This design was run with a modified .lib file in place of the original IHP SG13G2 PDK's. Gate delays, capacitances and power were changed (see the excerpt below), so these are not the results of the original IHP SG13G2. The PDK's .lef, .gds and wire RC files are unchanged.

===== src/rtl/stim_pkg.sv =====
// Shared definitions for the stimulus sequencer: mode encoding, operand and
// sweep-count widths, and small helpers used by the mode FSM.
package stim_pkg;

  localparam int AB_W    = 2;
  localparam int SWEEP_W = 4;
  localparam logic [SWEEP_W-1:0] SWEEP_MAX = SWEEP_W'(15);

  typedef enum logic [1:0] {
    MODE_SWITCH = 2'd0,
    MODE_STEP   = 2'd1,
    MODE_AUTO   = 2'd2
  } mode_e;

  // Mode rotation on each accepted mode press.
  function automatic mode_e next_mode(input mode_e cur);
    case (cur)
      MODE_SWITCH: next_mode = MODE_STEP;
      MODE_STEP:   next_mode = MODE_AUTO;
      default:     next_mode = MODE_SWITCH;
    endcase
  endfunction

  // Saturating sweep counter increment.
  function automatic logic [SWEEP_W-1:0] sweep_inc(input logic [SWEEP_W-1:0] cnt);
    sweep_inc = (cnt == SWEEP_MAX) ? cnt : cnt + 1'b1;
  endfunction

endpackage


===== src/rtl/btn_debounce.sv =====
// Pushbutton front end: 2-flop synchronizer, run-length debounce and a
// one-cycle pulse when the debounced level rises.
module btn_debounce #(
  parameter int DEBOUNCE_CYCLES = 16
) (
  input  logic clk,
  input  logic rst,
  input  logic raw,
  output logic press
);

  localparam int CW = $clog2(DEBOUNCE_CYCLES + 1);
  localparam logic [CW-1:0] CNT_LAST = CW'(DEBOUNCE_CYCLES - 1);

  logic          sync_a;
  logic          sync_b;
  logic          level;
  logic [CW-1:0] cnt;

  // Two-flop synchronizer for the asynchronous button input.
  always_ff @(posedge clk) begin
    if (rst) begin
      sync_a <= 1'b0;
      sync_b <= 1'b0;
    end else begin
      sync_a <= raw;
      sync_b <= sync_a;
    end
  end

  // Accept a new level only after it has differed for DEBOUNCE_CYCLES
  // consecutive cycles; any return to the old level restarts the count.
  always_ff @(posedge clk) begin
    if (rst) begin
      level <= 1'b0;
      cnt   <= '0;
      press <= 1'b0;
    end else begin
      press <= 1'b0;
      if (sync_b != level) begin
        if (cnt == CNT_LAST) begin
          level <= sync_b;
          cnt   <= '0;
          press <= sync_b;
        end else begin
          cnt <= cnt + 1'b1;
        end
      end else begin
        cnt <= '0;
      end
    end
  end

endmodule


===== src/rtl/stimulus_sequencer.sv =====
// Operand-pair stimulus source for a gate-array demo: follows switches,
// steps manually, or sweeps automatically through 00->01->10->11.
module stimulus_sequencer
  import stim_pkg::*;
#(
  parameter int DEBOUNCE_CYCLES = 16,
  parameter int STEP_DIV        = 1024
) (
  input  logic               clk,
  input  logic               rst,
  input  logic               btn_step,
  input  logic               btn_mode,
  input  logic [AB_W-1:0]    sw_ab,
  output logic [AB_W-1:0]    ab_out,
  output logic               ab_valid,
  output logic [1:0]         mode,
  output logic [SWEEP_W-1:0] sweep_count
);

  localparam int PW = $clog2(STEP_DIV);
  localparam logic [PW-1:0] PRESC_LAST = PW'(STEP_DIV - 1);

  logic               step_press;
  logic               mode_press;
  logic [AB_W-1:0]    sw_a;
  logic [AB_W-1:0]    sw_b;

  mode_e              mode_q,  mode_d;
  logic [AB_W-1:0]    ab_q,    ab_d;
  logic [SWEEP_W-1:0] sweep_q, sweep_d;
  logic [PW-1:0]      presc_q, presc_d;
  logic               valid_q;

  btn_debounce #(.DEBOUNCE_CYCLES(DEBOUNCE_CYCLES)) u_step (
    .clk   (clk),
    .rst   (rst),
    .raw   (btn_step),
    .press (step_press)
  );

  btn_debounce #(.DEBOUNCE_CYCLES(DEBOUNCE_CYCLES)) u_mode (
    .clk   (clk),
    .rst   (rst),
    .raw   (btn_mode),
    .press (mode_press)
  );

  // Switches are synchronized but deliberately not debounced.
  always_ff @(posedge clk) begin
    if (rst) begin
      sw_a <= '0;
      sw_b <= '0;
    end else begin
      sw_a <= sw_ab;
      sw_b <= sw_a;
    end
  end

  // Mode FSM and operand sequencing; a mode press pre-empts any step press.
  always_comb begin
    mode_d  = mode_q;
    ab_d    = ab_q;
    sweep_d = sweep_q;
    presc_d = presc_q;
    if (mode_press) begin
      mode_d  = next_mode(mode_q);
      sweep_d = '0;
      if (mode_d != MODE_SWITCH) begin
        ab_d    = '0;
        presc_d = '0;
      end
    end else begin
      case (mode_q)
        MODE_SWITCH: begin
          if (sw_b != ab_q) ab_d = sw_b;
        end
        MODE_STEP: begin
          if (step_press) begin
            ab_d = ab_q + 1'b1;
            if (ab_q == '1) sweep_d = sweep_inc(sweep_q);
          end
        end
        MODE_AUTO: begin
          if (presc_q == PRESC_LAST) begin
            presc_d = '0;
            ab_d    = ab_q + 1'b1;
            if (ab_q == '1) sweep_d = sweep_inc(sweep_q);
          end else begin
            presc_d = presc_q + 1'b1;
          end
        end
        default: mode_d = MODE_SWITCH;
      endcase
    end
  end

  // State registers; ab_valid flags every change of the registered pair.
  always_ff @(posedge clk) begin
    if (rst) begin
      mode_q  <= MODE_SWITCH;
      ab_q    <= '0;
      sweep_q <= '0;
      presc_q <= '0;
      valid_q <= 1'b0;
    end else begin
      mode_q  <= mode_d;
      ab_q    <= ab_d;
      sweep_q <= sweep_d;
      presc_q <= presc_d;
      valid_q <= (ab_d != ab_q);
    end
  end

  assign ab_out      = ab_q;
  assign ab_valid    = valid_q;
  assign mode        = mode_q;
  assign sweep_count = sweep_q;

endmodule


===== config.mk =====
export PLATFORM = ihp-sg13g2
export DESIGN_NAME = stimulus_sequencer
export DESIGN_NICKNAME = d
export VERILOG_FILES = /design/src/rtl/stim_pkg.sv /design/src/rtl/btn_debounce.sv /design/src/rtl/stimulus_sequencer.sv
export SDC_FILE = /design/constraint.sdc
export NUM_CORES = 1
export LEC_CHECK = 0
export BUFFER_PORTS_ARGS = -buffer_cell sg13g2_buf_2
export CAP_MARGIN = 20
export CELL_PAD_IN_SITES_DETAIL_PLACEMENT = 2
export CELL_PAD_IN_SITES_GLOBAL_PLACEMENT = 2
export CORE_UTILIZATION = 43
export CTS_BUF_LIST = sg13g2_buf_4 sg13g2_buf_8 sg13g2_buf_16
export CTS_CLUSTER_SIZE = 7
export DETAILED_ROUTE_END_ITERATION = 8
export LIB_FILES = /design/modified/sg13g2_stdcell_typ_1p20V_25C.lib
export PLACE_DENSITY_LB_ADDON = 0.08
export SLEW_MARGIN = 25
export SYNTH_ARGS = -nofsm -noshare
export SYNTH_HDL_FRONTEND = slang
export SYNTH_SLANG_ARGS = --single-unit

===== constraint.sdc =====
create_clock -name clk -period 2.2 [get_ports clk]
set_clock_uncertainty 0.05 [all_clocks]
set_input_delay 0.22 -clock clk [delete_from_list [all_inputs] [get_ports clk]]
set_output_delay 0.22 -clock clk [all_outputs]
set_load 0.01 [all_outputs]

===== ihp-sg13g2_excerpts/config.mk =====
# From ihp-sg13g2/config.mk (excerpt)
# The design's config.mk overrides what is set with ?=.
export DONT_USE_CELLS += \
sg13g2_lgcp_1 \
sg13g2_sighold \
sg13g2_slgcp_1 \
sg13g2_dfrbp_2
export CORE_MARGIN ?= 17.5
export PLACE_DENSITY ?= 0.65
export MIN_ROUTING_LAYER    ?= Metal2
export MAX_ROUTING_LAYER    ?= Metal5

===== ihp-sg13g2_excerpts/tech.lef =====
# From ihp-sg13g2/lef/sg13g2_tech.lef (excerpt)
LAYER Metal1
  TYPE ROUTING ;
  DIRECTION HORIZONTAL ;
  PITCH 0.42 ;
  WIDTH 0.16 ;
END Metal1
LAYER Metal2
  TYPE ROUTING ;
  DIRECTION VERTICAL ;
  PITCH 0.48 ;
  WIDTH 0.20 ;
END Metal2
LAYER Metal3
  TYPE ROUTING ;
  DIRECTION HORIZONTAL ;
  PITCH 0.42 ;
  WIDTH 0.20 ;
END Metal3
LAYER Metal4
  TYPE ROUTING ;
  DIRECTION VERTICAL ;
  PITCH 0.48 ;
  WIDTH 0.20 ;
END Metal4
LAYER Metal5
  TYPE ROUTING ;
  DIRECTION HORIZONTAL ;
  PITCH 0.42 ;
  WIDTH 0.20 ;
END Metal5
# From ihp-sg13g2/lef/sg13g2_stdcell.lef (excerpt)
SITE CoreSite
  CLASS CORE ;
  SIZE 0.48 BY 3.78 ;
END CoreSite

===== ihp-sg13g2_excerpts/setRC.tcl =====
# From ihp-sg13g2/setRC.tcl (excerpt)
# Resistance in kohm and capacitance in pF, per um of wire. Final timing uses extracted values instead.
set_layer_rc -layer Metal2 -resistance 2.53519E-03 -capacitance 1.69121E-04
set_layer_rc -layer Metal3 -resistance 1.54329E-03 -capacitance 1.82832E-04
set_layer_rc -layer Metal4 -resistance 6.31424E-04 -capacitance 1.66454E-04
set_layer_rc -layer Metal5 -resistance 6.84051E-04 -capacitance 8.57431E-05
set_wire_rc -signal -resistance 2.07259E-03 -capacitance 1.73072E-04
set_wire_rc -clock -resistance 2.48603E-03 -capacitance 1.44812E-04

===== ihp-sg13g2_excerpts/modified/cells.lib =====
/* modified .lib: these are not the original PDK's values */
/* Excerpt of the modified library that the flow read. It holds, for a selection of cell families,
   the type with the most total area after synthesis of run 1. It also covers part of the worst
   setup path after synthesis of run 1. Some of that path's arcs have their delay table, with only
   the index points near the path's slews and loads. Of an arc's conditions, only those that set its
   delay on the path are kept. The other tables are samples, cut to their first index points.
   Everything else is left out. */
/* /design/modified/sg13g2_stdcell_typ_1p20V_25C.lib (modified) */
library (sg13g2_stdcell_typ_1p20V_25C) {
  delay_model : table_lookup;
  capacitive_load_unit (1,pf);
  leakage_power_unit : "1pW";
  time_unit : "1ns";
  voltage_unit : "1V";
  nom_voltage : 1.2;
  power_lut_template (POWER_7x7ds1) {
    variable_1 : input_transition_time;
    variable_2 : total_output_net_capacitance;
  }
  lu_table_template (TIMING_DELAY_7x7ds1) {
    variable_1 : input_net_transition;
    variable_2 : total_output_net_capacitance;
  }
  power_lut_template (passive_POWER_7x1ds1) {
    variable_1 : input_transition_time;
  }
  cell (sg13g2_a21oi_1) {
    area : 9.072;
    cell_leakage_power : 174.005;
    pin (Y) {
      direction : "output";
      function : "!((A1*A2)+B1)";
      internal_power () {
        related_pin : "B1";
        rise_power (POWER_7x7ds1) {
          index_1 ("0.0186, 0.0966, 0.174");
          index_2 ("0.001, 0.0234, 0.039");
          values ( \
            "0.00308669, 0.00370255, 0.00364574", \
            "0.00300488, 0.00336001, 0.00342612", \
            "0.00321684, 0.00325465, 0.00333655" \
          );
        }
      }
    }
    pin (A1) {
      direction : "input";
      capacitance : 0.00322489;
    }
    pin (A2) {
      direction : "input";
      capacitance : 0.00326295;
    }
    pin (B1) {
      direction : "input";
      capacitance : 0.00307977;
    }
  }
  cell (sg13g2_a22oi_1) {
    area : 10.8486;
    pin (Y) {
      direction : "output";
      function : "!((A1*A2)+(B1*B2))";
      timing () {
        related_pin : "B2";
        timing_sense : negative_unate;
        timing_type : combinational;
        when : "(A1 * !A2)";
        cell_fall (TIMING_DELAY_7x7ds1) {
          index_1 ("0.0186, 0.0966");
          index_2 ("0.001, 0.0234");
          values ( \
            "0.0249139, 0.0925258", \
            "0.0430922, 0.122702" \
          );
        }
      }
    }
    pin (A1) {
      direction : "input";
      capacitance : 0.00332086;
    }
    pin (A2) {
      direction : "input";
      capacitance : 0.00331239;
    }
    pin (B1) {
      direction : "input";
      capacitance : 0.00325052;
    }
    pin (B2) {
      direction : "input";
      capacitance : 0.00322647;
    }
  }
  cell (sg13g2_and2_1) {
    area : 9.072;
    cell_leakage_power : 288.981;
    pin (X) {
      direction : "output";
      function : "(A*B)";
    }
    pin (A) {
      direction : "input";
      capacitance : 0.00294937;
    }
    pin (B) {
      direction : "input";
      capacitance : 0.0029419;
    }
  }
  cell (sg13g2_and4_1) {
    area : 14.5152;
    pin (X) {
      direction : "output";
      function : "(A*B*C*D)";
      timing () {
        related_pin : "D";
        timing_sense : positive_unate;
        timing_type : combinational;
        cell_rise (TIMING_DELAY_7x7ds1) {
          index_1 ("0.0186, 0.0966");
          index_2 ("0.001, 0.0234, 0.039");
          values ( \
            "0.143859, 0.22919, 0.276083", \
            "0.172648, 0.258373, 0.305135" \
          );
        }
      }
    }
    pin (A) {
      direction : "input";
      capacitance : 0.00274893;
    }
    pin (B) {
      direction : "input";
      capacitance : 0.00289512;
    }
    pin (C) {
      direction : "input";
      capacitance : 0.00288978;
    }
    pin (D) {
      direction : "input";
      capacitance : 0.00289901;
    }
  }
  cell (sg13g2_buf_1) {
    area : 7.2576;
    cell_leakage_power : 215.118;
    pin (X) {
      direction : "output";
      function : "A";
    }
    pin (A) {
      direction : "input";
      capacitance : 0.00230866;
    }
  }
  cell (sg13g2_buf_8) {
    area : 23.5872;
    pin (X) {
      direction : "output";
      function : "A";
      timing () {
        related_pin : "A";
        timing_sense : positive_unate;
        timing_type : combinational;
        cell_fall (TIMING_DELAY_7x7ds1) {
          index_1 ("0.0186, 0.0966");
          index_2 ("0.001, 0.1872");
          values ( \
            "0.0624104, 0.127298", \
            "0.099196, 0.165281" \
          );
        }
      }
    }
    pin (A) {
      direction : "input";
      capacitance : 0.0087371;
    }
  }
  cell (sg13g2_dfrbpq_1) {
    area : 48.9888;
    cell_leakage_power : 1046.56;
    pin (Q) {
      direction : "output";
      function : "IQ";
      timing () {
        related_pin : "CLK";
        timing_sense : non_unate;
        timing_type : rising_edge;
        cell_fall (TIMING_DELAY_7x7ds1) {
          index_1 ("0.0186, 0.0966");
          index_2 ("0.001, 0.0234");
          values ( \
            "0.132685, 0.179841", \
            "0.165029, 0.212294" \
          );
        }
      }
    }
    pin (CLK) {
      direction : "input";
      capacitance : 0.00279738;
      internal_power () {
        rise_power (passive_POWER_7x1ds1) {
          index_1 ("0.0186, 0.0966, 0.174");
          values ( \
            "0.0181168, 0.0174832, 0.0175265" \
          );
        }
      }
    }
    pin (D) {
      direction : "input";
      capacitance : 0.00143382;
    }
    pin (RESET_B) {
      direction : "input";
      capacitance : 0.00513753;
    }
    ff (IQ,IQN) {
      clear : "RESET_B'";
      clocked_on : "CLK";
      next_state : "D";
    }
  }
  cell (sg13g2_inv_1) {
    area : 5.4432;
    cell_leakage_power : 163.178;
    pin (Y) {
      direction : "output";
      function : "!(A)";
      timing () {
        related_pin : "A";
        timing_sense : negative_unate;
        timing_type : combinational;
        cell_rise (TIMING_DELAY_7x7ds1) {
          index_1 ("0.0186, 0.0966");
          index_2 ("0.001, 0.0234, 0.039");
          values ( \
            "0.01748, 0.0721624, 0.108916", \
            "0.0338584, 0.108272, 0.146491" \
          );
        }
      }
    }
    pin (A) {
      direction : "input";
      capacitance : 0.00286745;
    }
  }
  cell (sg13g2_mux2_1) {
    area : 18.144;
    cell_leakage_power : 667.579;
    pin (X) {
      direction : "output";
      function : "(!S*A0)+(S*A1)";
      timing () {
        related_pin : "A0";
        timing_sense : positive_unate;
        timing_type : combinational;
        cell_rise (TIMING_DELAY_7x7ds1) {
          index_1 ("0.0186, 0.0966, 0.174");
          index_2 ("0.001, 0.0234");
          values ( \
            "0.0598771, 0.1134", \
            "0.0867929, 0.140568", \
            "0.105109, 0.159561" \
          );
        }
      }
    }
    pin (A0) {
      direction : "input";
      capacitance : 0.00228005;
    }
    pin (A1) {
      direction : "input";
      capacitance : 0.00236538;
    }
    pin (S) {
      direction : "input";
      capacitance : 0.00414125;
    }
  }
  cell (sg13g2_nand2_1) {
    area : 7.2576;
    cell_leakage_power : 184.428;
    pin (Y) {
      direction : "output";
      function : "!(A*B)";
    }
    pin (A) {
      direction : "input";
      capacitance : 0.00219331;
    }
    pin (B) {
      direction : "input";
      capacitance : 0.00226337;
    }
  }
  cell (sg13g2_nand3b_1) {
    area : 12.7008;
    pin (Y) {
      direction : "output";
      function : "!(!A_N*B*C)";
      timing () {
        related_pin : "A_N";
        timing_sense : positive_unate;
        timing_type : combinational;
        cell_fall (TIMING_DELAY_7x7ds1) {
          index_1 ("0.0186, 0.0966, 0.174");
          index_2 ("0.001, 0.0234");
          values ( \
            "0.0578726, 0.162683", \
            "0.0818588, 0.186684", \
            "0.0966203, 0.201502" \
          );
        }
      }
    }
    pin (A_N) {
      direction : "input";
      capacitance : 0.00168915;
    }
    pin (B) {
      direction : "input";
      capacitance : 0.00225955;
    }
    pin (C) {
      direction : "input";
      capacitance : 0.00227228;
    }
  }
  cell (sg13g2_nor2_1) {
    area : 7.2576;
    cell_leakage_power : 138.482;
    pin (Y) {
      direction : "output";
      function : "!(A+B)";
      internal_power () {
        related_pin : "B";
        rise_power (POWER_7x7ds1) {
          index_1 ("0.0186, 0.0966, 0.174");
          index_2 ("0.001, 0.0234, 0.039");
          values ( \
            "0.00227585, 0.00270153, 0.00270408", \
            "0.00219086, 0.00244346, 0.00247965", \
            "0.00234786, 0.00242092, 0.00244032" \
          );
        }
      }
    }
    pin (A) {
      direction : "input";
      capacitance : 0.00307109;
    }
    pin (B) {
      direction : "input";
      capacitance : 0.00294825;
    }
  }
  cell (sg13g2_nor3_2) {
    area : 16.3296;
    pin (Y) {
      direction : "output";
      function : "!(A+B+C)";
      timing () {
        related_pin : "B";
        timing_sense : negative_unate;
        timing_type : combinational;
        cell_rise (TIMING_DELAY_7x7ds1) {
          index_1 ("0.0186, 0.0966, 0.174");
          index_2 ("0.001, 0.0468");
          values ( \
            "0.0414064, 0.172413", \
            "0.0571159, 0.191032", \
            "0.0664352, 0.207792" \
          );
        }
      }
    }
    pin (A) {
      direction : "input";
      capacitance : 0.00581729;
    }
    pin (B) {
      direction : "input";
      capacitance : 0.00580932;
    }
    pin (C) {
      direction : "input";
      capacitance : 0.00562757;
    }
  }
  cell (sg13g2_o21ai_1) {
    area : 9.072;
    cell_leakage_power : 276.075;
    pin (Y) {
      direction : "output";
      function : "!((A1+A2)*B1)";
      timing () {
        related_pin : "A1";
        timing_sense : negative_unate;
        timing_type : combinational;
        cell_rise (TIMING_DELAY_7x7ds1) {
          index_1 ("0.0186, 0.0966, 0.174");
          index_2 ("0.001, 0.0234, 0.039");
          values ( \
            "0.0681783, 0.2281, 0.337604", \
            "0.0972553, 0.261153, 0.370945", \
            "0.116162, 0.28944, 0.399635" \
          );
        }
      }
    }
    pin (A1) {
      direction : "input";
      capacitance : 0.00296696;
    }
    pin (A2) {
      direction : "input";
      capacitance : 0.00293973;
    }
    pin (B1) {
      direction : "input";
      capacitance : 0.00282447;
    }
  }
  cell (sg13g2_or3_1) {
    area : 12.7008;
    cell_leakage_power : 187.761;
    pin (X) {
      direction : "output";
      function : "(A+B+C)";
      timing () {
        related_pin : "A";
        timing_sense : positive_unate;
        timing_type : combinational;
        cell_rise (TIMING_DELAY_7x7ds1) {
          index_1 ("0.0186, 0.0966");
          index_2 ("0.001, 0.0234");
          values ( \
            "0.040025, 0.0819621", \
            "0.065374, 0.107556" \
          );
        }
      }
    }
    pin (A) {
      direction : "input";
      capacitance : 0.00249046;
    }
    pin (B) {
      direction : "input";
      capacitance : 0.00242652;
    }
    pin (C) {
      direction : "input";
      capacitance : 0.00230696;
    }
  }
  cell (sg13g2_tiehi) {
    area : 7.2576;
    cell_leakage_power : 77.2279;
    pin (L_HI) {
      direction : "output";
      function : "1";
    }
  }
  cell (sg13g2_xor2_1) {
    area : 14.5152;
    cell_leakage_power : 327.126;
    pin (X) {
      direction : "output";
      function : "(A^B)";
      timing () {
        related_pin : "A";
        timing_sense : non_unate;
        timing_type : combinational;
        cell_rise (TIMING_DELAY_7x7ds1) {
          index_1 ("0.0186, 0.0966");
          index_2 ("0.001, 0.0234");
          values ( \
            "0.0346485, 0.112494", \
            "0.0515304, 0.132023" \
          );
        }
      }
    }
    pin (A) {
      direction : "input";
      capacitance : 0.00637725;
    }
    pin (B) {
      direction : "input";
      capacitance : 0.00570053;
    }
  }
}

Results with the modified .lib:
# The excerpt's cells in the synthesized netlist of run 1

Cells by type:

| cell type                     | count | area (um2) |
|---|---|---|
| dfrbpq_1                      | 41    | 2008.5 |
| a21oi_1                       | 21    | 190.5 |
| nor2_1                        | 24    | 174.2 |
| o21ai_1                       | 17    | 154.2 |
| nand2_1                       | 18    | 130.6 |
| xor2_1                        | 7     | 101.6 |
| buf_1                         | 10    | 72.6 |
| or3_1                         | 5     | 63.5 |
| inv_1                         | 11    | 59.9 |
| nand3b_1                      | 4     | 50.8 |
| and2_1                        | 5     | 45.4 |
| a22oi_1                       | 3     | 32.5 |
| buf_8                         | 1     | 23.6 |
| mux2_1                        | 1     | 18.1 |
| nor3_2                        | 1     | 16.3 |
| and4_1                        | 1     | 14.5 |
| tiehi                         | 1     | 7.3 |
| types not in the excerpt (16) | 71    | 734.8 |
| all cells                     | 242   | 3899.0 |

# Worst setup path after synthesis of run 1, arc by arc

Ideal clock, no wire load.

Path type: register to register
Launch clock arrival: 0.0000 ns

Arcs:

| cell type | arc      | transitions  | slew at the input (ns) | load (pF) | arc delay (ns) | output arrival (ns) |
|---|---|---|---|---|---|---|
| dfrbpq_1  | CLK -> Q | rise -> fall | 0.0000                 | 0.0186    | 0.1620         | 0.1620 |
| buf_8     | A -> X   | fall -> fall | 0.0558                 | 0.0294    | 0.0900         | 0.2519 |
| nand3b_1  | A_N -> Y | fall -> fall | 0.0275                 | 0.0036    | 0.0728         | 0.3248 |
| buf_4     | A -> X   | fall -> fall | 0.0462                 | 0.0222    | 0.0896         | 0.4143 |
| nor4_2    | C -> Y   | fall -> rise | 0.0323                 | 0.0033    | 0.0700         | 0.4844 |
| a22oi_1   | B2 -> Y  | rise -> fall | 0.0618                 | 0.0111    | 0.0685         | 0.5529 |
| nor3_2    | B -> Y   | fall -> rise | 0.0668                 | 0.0146    | 0.0906         | 0.6435 |
| and4_1    | D -> X   | rise -> rise | 0.0835                 | 0.0030    | 0.1755         | 0.8190 |
| nor3_1    | C -> Y   | rise -> fall | 0.0408                 | 0.0014    | 0.0203         | 0.8393 |

Arrival: 0.8393 ns
Required time: 2.0472 ns
Slack: 1.2080 ns

Results with the modified .lib:
==> results of run 1 <==
[layer usage]
metal | share of wire, % | GRT usage, % | routed length [um]
Metal2 | 61 | 17.7 | 4410
Metal3 | 38 | 8.31 | 2780
Metal4 | 0.57 | 0 | 41
Metal5 | 0 | 0 | 0
[flip-flops by register name (all words and copies together), names as in the netlist]
signal         flops
presc_q           10
u_mode.cnt         5
u_step.cnt         5
sweep_count        4
ab_out             2
mode               2
sw_a               2
sw_b               2
ab_valid           1
u_mode.level       1
u_mode.press       1
u_mode.sync_a      1
u_mode.sync_b      1
u_step.level       1
u_step.press       1
u_step.sync_a      1
u_step.sync_b      1
[layout make-up]
type / instances / area share (%)
Clock buffer: 9 / 2.92
Multi-Input combinational cell: 176 / 38.0
Timing Repair Buffer: 28 / 5.11
Clock inverter: 7 / 0.851
Tie cell: 41 / 6.65
Inverter: 12 / 1.58
Sequential cell: 41 / 44.9
[power groups by stage]
stage	logic [uW]	registers, uW	clock network (uW)
after floorplan	28.1	1690	0
after global placement	42.0	1690	0
after detailed placement	42.6	1690	0
after CTS	43.1	1670	485
after global routing	49.3	1670	512
final	43.9	1670	471
[worst max-delay path, delay by kind of cell, from the launching register on]
family                 cells  cell delay [ns]
AOI/OAI and AO/OA          1             0.10
buffers and inverters      2             0.19
DFF                        1             0.24
and+or+nand+nor            4             0.43
[cell usage in the layout, fill, tap and decap left out, types with 3 or more instances in the layout]
cell	instances
a21o_1	3
a21oi_1	21
a22oi_1	3
and2_1	5
buf_1	14
buf_2	14
buf_4	9
dfrbpq_1	41
inv_1	18
nand2_1	18
nand3_1	13
nand3b_1	4
nand4_1	6
nor2_1	24
nor2b_1	15
nor3_1	15
nor4_1	4
o21ai_1	17
or3_1	5
tiehi	41
xnor2_1	3
xor2_1	7
[how the worst max path moves through the flow]
| stage | slack [ns] | from | to |
|---|---|---|---|
| after floorplan | 1.21 | mode[0] | sweep_count[2] |
| after global placement | 1.14 | rst | u_step.press |
| after detailed placement | 1.11 | mode[1] | sweep_count[2] |
| after CTS | 1.09 | mode[1] | sweep_count[2] |
| after global routing | 0.99 | mode[1] | sweep_count[2] |
| final | 1.09 | mode[1] | sweep_count[2] |
[kinds of logic (layout without fill, tap and decap cells)]
family,Yosys count,in the layout
other cells,1,41
buf+inv,24,56
compound gates,45,45
flops,41,41
simple gates,120,120
mux,1,1
xor+xnor,10,10
[stage by stage]
| step | total power (uW) | setup WS, ns | hold WS (ns) | cells | instance area, um2 |
|---|---|---|---|---|---|
| after floorplan | 1720 | 1.21 | 0.146 | 282 | 4190 |
| after global placement | 1730 | 1.14 | 0.147 | 298 | 4310 |
| after detailed placement | 1740 | 1.11 | 0.149 | 298 | 4310 |
| after CTS | 2200 | 1.09 | 0.0550 | 314 | 4480 |
| after global routing | 2230 | 0.988 | 0.0428 | 314 | 4480 |
| final | 2190 | 1.09 | 0.0621 | 314 | 4480 |
==> results.yml, run 1 <==
detailed_routing:
  routed_wl_um: 7230
  ant_nets: 0
  vias: 1755
  drtIter0Drc: 68
  wl_per_cell_um: 23.0
  viasPerCell: 5.59
  drc_errors: 0
  drt-pass1-iter-count: 4
synth:
  synth_cell_types: 33
  avgSynthCellArea_um2: 16.1
  yosysWarnings: 1
  synth_xor_area_share_pct: 3.72
  netlist_instances: 242
  synth_top_area_cell: "dfrbpq_1"
  yosysMostFrequentCell: "dfrbpq_1"
  syn-cell-area_um2: 3900
  synth_compound_area_share_pct: 11.0
  synth-simple-area-share_pct: 28.4
  synth_top_cell_area_share_pct: 51.5
  synth_area_leaders: "dfrbpq_1 52%, a21oi_1 4.9%, nor2_1 4.5%"
  ys_seq_area_share_pct: 51.5
  synth_commonest_cells: "41 x dfrbpq_1, 24 x nor2_1, 21 x a21oi_1"
  yosys_most_used_dff: "dfrbpq_1"
  synth_mux_area_share_pct: 0.465
  ys_ff_latch: 41
  synth_comb_area_leader: "simple AND/OR/NAND/NOR gates"
run:
  cap_violations: 0
sta:
  fmax_ghz: 0.902
  tns_ns: 0
  rsz0062_at_grt: "false"
  worst_pin_slew_ns: 0.216
  hold_violations: 0
  drv_fanout: 0
  maxSlewViolCount: 0
  maxSlewHeadroom_pct: 91.4
  finalCriticalPeriod_ns: 1.11
  finalCritPeriodShare_pct: 50.4
  finalSetupViolations: 0
power:
  clkPwrFrac_pct: 21.6
  powerDensity_nw_per_um2: 488
  switchingPower_uw: 213
  vdd_ir_drop_max_mv: 2.61
  leakage_uw: 0.374
  p_int_uw: 1970
  power_frac_seq_pct: 76.4
  p_comb_share_pct: 2.0
  swShare_pct: 9.76
grt:
  grt_pass1_wl_um: 12000
  grt.total_usage_pct: 6.19
  antenna_found_initial: 0
  overflow: 0
  grt_max_degree: 9
  grt_pass1_vias: 1967
min_path:
  hold_class: "in2reg"
  holdPathEnd: "sw_a[0]"
  holdPathStages: 2
  worstHoldStart: "sw_ab[0]"
finish:
  nets: 315
  final_util_pct: 52.2
  multi_input_area_um2: 1700
  diodes: 0
  final-seq-area_um2: 2010
  synthToLayoutAreaGrowth_pct: 14.8
  fillCellCount: 573
  drive_above_1_share_pct: 8.60
die:
  io_pins: 15
  fp.dieW_um: 130
  die_y_um: 130
  rows: 24
  die_area_um2: 17000
  initial_core_util_pct: 45.5
  core_area_um2: 8580
  num_tap_cells: 0
clocking:
  cts_hold_buffers: 0
  cts_max_level: 3
  cts_buffers: 9
  postCtsSetupBuffers: 0
  cts_resized: 0
  cts_sinks: 41
  clk_latency_ns: 0.23
  cts.clk_slew.worst_paths_ns: 0.05
  clock_path_buffers: 2
  cts_tree: "done"
  root_buffer: "buf_4"
placement:
  dp_hpwl_um: 5300
  port_buffers: 14
  place_congestion: 0.461
status:
  status: "finished clean"
critical_path:
  crit_path_end_kind: "register"
  crit_fanout: 8
  path_cells: "inv_4 > buf_1 > nor4_2 > a22oi_1 > nor3_2 > and4_1 > nor3_1"
  reg2reg_to: "sweep_count[2]"
  reg2reg_from: "mode[1]"
  crit_type: "reg2reg"
  critPathSlowestCell: "dfrbpq_1"
  crit_path_max_incr_delay_ns: 0.24
  cp_data_arrival_time_ns: 1.19
  required_ns: 2.28
  r2r_slack_ns: 1.09
  startpoint_type: "register"
  reg2reg_depth: 7
(Power assumes the default switching activity.)
==> run 2: changes to the inputs <==
--- a/config.mk
+++ b/config.mk
@@ -5,11 +5,12 @@
 export SDC_FILE = /design/constraint.sdc
 export NUM_CORES = 1
 export LEC_CHECK = 0
+export ABC_AREA = 1
 export BUFFER_PORTS_ARGS = -buffer_cell sg13g2_buf_2
 export CAP_MARGIN = 20
 export CELL_PAD_IN_SITES_DETAIL_PLACEMENT = 2
 export CELL_PAD_IN_SITES_GLOBAL_PLACEMENT = 2
-export CORE_UTILIZATION = 43
+export CORE_UTILIZATION = 39
 export CTS_BUF_LIST = sg13g2_buf_4 sg13g2_buf_8 sg13g2_buf_16
 export CTS_CLUSTER_SIZE = 7
 export DETAILED_ROUTE_END_ITERATION = 8
==> constraint.sdc (replaced) <==
create_clock -name clk -period 1.1 [get_ports clk]
set_clock_uncertainty 0.05 [all_clocks]
set_input_delay 0.11 -clock clk [delete_from_list [all_inputs] [get_ports clk]]
set_output_delay 0.11 -clock clk [all_outputs]
set_load 0.01 [all_outputs]
Results with the modified .lib:
==> run 2 against run 1 <==
Compared with the run above:
- the flow now finishes with violations (negative setup slack)
- design area decreased by 4.4%
- die area is 0.35% lower
- setup slack worse by 1.1 ns
- non-clock buffer count grew 7
- critical endpoint is now sweep_count[1]
- utilization is 2.3 points lower
- largest power group unchanged
==> results.yml, run 2 <==
status:
  status: "finished with violations"
  violations: "negative setup slack"
sta:
  hold_violations: 0
  worst_pin_slew_ns: 0.134
  finalCritPeriodShare_pct: 100
  finalSetupViolations: 1
  worst_slack_ns: -0.000569
  maxSlewHeadroom_pct: 94.7
  rsz0062_at_grt: "true"
  drv_fanout: 0
  tns_ns: -0.000569
  maxSlewViolCount: 0
  holdWs_ns: 0.0470
  finalCriticalPeriod_ns: 1.10
  fmax_ghz: 0.909
placement:
  port_buffers: 14
  place_ws_ns: 0.0532
  place_congestion: 0.458
  dp_hpwl_um: 4540
finish:
  layout_common_cells: "41 x tiehi, 39 x dfrbpq_1, 33 x inv_1"
  final_util_pct: 49.9
  fillCellCount: 570
  nets: 307
  final_common_cell: "tiehi"
  reg_top3: "presc_q x10, u_mode.cnt x5, u_step.cnt x5"
  diodes: 0
  synthToLayoutAreaGrowth_pct: 21.5
  largest_reg_flops: 10
  drive_above_1_share_pct: 15.0
  top_register: "presc_q"
die:
  rows: 24
  num_tap_cells: 0
  fp.dieW_um: 130
  initial_core_util_pct: 41.0
  io_pins: 15
  die_area_um2: 16900
  core_area_um2: 8580
  die_y_um: 130
min_path:
  hold_class: "in2reg"
  worstHoldStart: "rst"
clocking:
  clock_path_buffers: 2
  clk_latency_ns: 0.23
  cts.clk_slew.worst_paths_ns: 0.05
  root_buffer: "buf_4"
  cts_tree: "done"
  cts_sinks: 41
  cts_max_level: 3
  cts_buffers: 9
synth:
  syn-cell-area_um2: 3520
  netlist_instances: 220
  yosys_most_used_dff: "dfrbpq_1"
  yosysMostFrequentCell: "dfrbpq_1"
  yosysWarnings: 1
  synth_commonest_cells: "41 x dfrbpq_1, 29 x nand2_1, 27 x inv_1, 27 x nor2_1, 18 x nor3_1"
  avgSynthCellArea_um2: 16.0
  ys_seq_area_share_pct: 57.1
  synth_top_cell_area_share_pct: 57.1
  synth_cell_types: 26
  synth_top_area_cell: "dfrbpq_1"
  synth_area_leaders: "dfrbpq_1 57%, nand2_1 6.0%, nor2_1 5.6%"
  ys_ff_latch: 41
detailed_routing:
  wl_per_cell_um: 20.5
  routed_wl_um: 6280
  drt-pass1-iter-count: 4
  viasPerCell: 5.08
  drtIter0Drc: 45
  ant_nets: 0
  vias: 1554
  drc_errors: 0
critical_path:
  path_cells: "nand2_2 > nor3_2 > nand4_1 > nor3_2 > nand3_1 > nor2b_1 > nor2_2 > and2_1 > nor2_1 > nor3_2"
  crit_type: "reg2reg"
  startpoint_type: "register"
  cp-endpoint: "sweep_count[1]"
  crit_top_cell: "nor3_2"
  crit_start: "presc_q[0]"
  cp_data_arrival_time_ns: 1.18
  required_ns: 1.17
  reg2reg_to: "sweep_count[1]"
  crit_path_end_kind: "register"
  crit_path_max_incr_delay_ns: 0.17
  reg2reg_depth: 10
  crit_fanout: 4
  reg2reg_from: "presc_q[0]"
  critPathSlowestCell: "dfrbpq_2"
  r2r_slack_ns: -0.0006
grt:
  grt_pass1_vias: 1682
  antenna_found_initial: 0
  overflow: 0
  grt_pass1_wl_um: 10100
  grt.total_usage_pct: 5.32
  grt_max_degree: 9
power:
  vdd_ir_drop_max_mv: 7.83
  p_total_uw: 4350
  powerDensity_nw_per_um2: 1020
  leakage_uw: 0.399
run:
  cap_violations: 0
run 2: what timing repair did:
item | 4_1_cts | 5_1_grt
setup buffers | 0 | 7
hold buffers | 4 | 0
endpoints found under the hold margin | 4 | 0
endpoints found under the setup margin | 0 | 8
resized for setup | 0 | 8
run 2: power breakdown:
part           switching [uW]  internal (uW)  total (uW)
clock                     359            571         930
sequential               4.00           3330        3330
combinational            45.5           45.3        90.9
total                     408           3940        4350
run 2: cell families after synthesis:
group,after synthesis,synth area share [%]
compound gates,24,6.49
xor+xnor,3,1.24
buf+inv,32,5.31
flops,41,57.1
other cells,1,0.206
simple gates,119,29.7
run 2: worst min-delay path by stage:
stage	endpoint	slack (ns)	depth (start not counted)
2_1_floorplan	sw_a[0]	0.12	1
3_3_place_gp	u_step.sync_b	0.15	1
3_5_place_dp	u_mode.sync_b	0.15	1
4_1_cts	u_mode.cnt[1]	0.04	4
5_1_grt	u_mode.cnt[0]	0.05	4
6_report	u_mode.cnt[1]	0.05	4
run 2: layout make-up:
class                      instances  area [um2]  share of cell area (%)
sequential                        41        2010                    47.0
multi-input combinational        146        1330                    31.1
timing repair buffer              35         319                    7.46
tie                               41         298                    6.96
inverter                          27         149                    3.48
clock buffer                       9         131                    3.05
clock inverter                     7        38.1                   0.891
run 2: per-stage QoR:
stage / area (um2) / instances
detailed placement: 3970 / 279
global route: 4280 / 306
CTS: 4210 / 299
finish: 4280 / 306
global placement: 3970 / 279
floorplan: 3810 / 260
run 2: worst max-delay path: cells and delay by family (launching register included):
kind / cells / cell delay (ns)
DFF: 1 / 0.17
and+or+nand+nor: 10 / 0.76
run 2: metal layers:
metal | GRT usage [%] | wire [um]
Metal4 | 0 | 102
Metal5 | 0 | 0
Metal2 | 14.7 | 3780
Metal3 | 7.49 | 2400
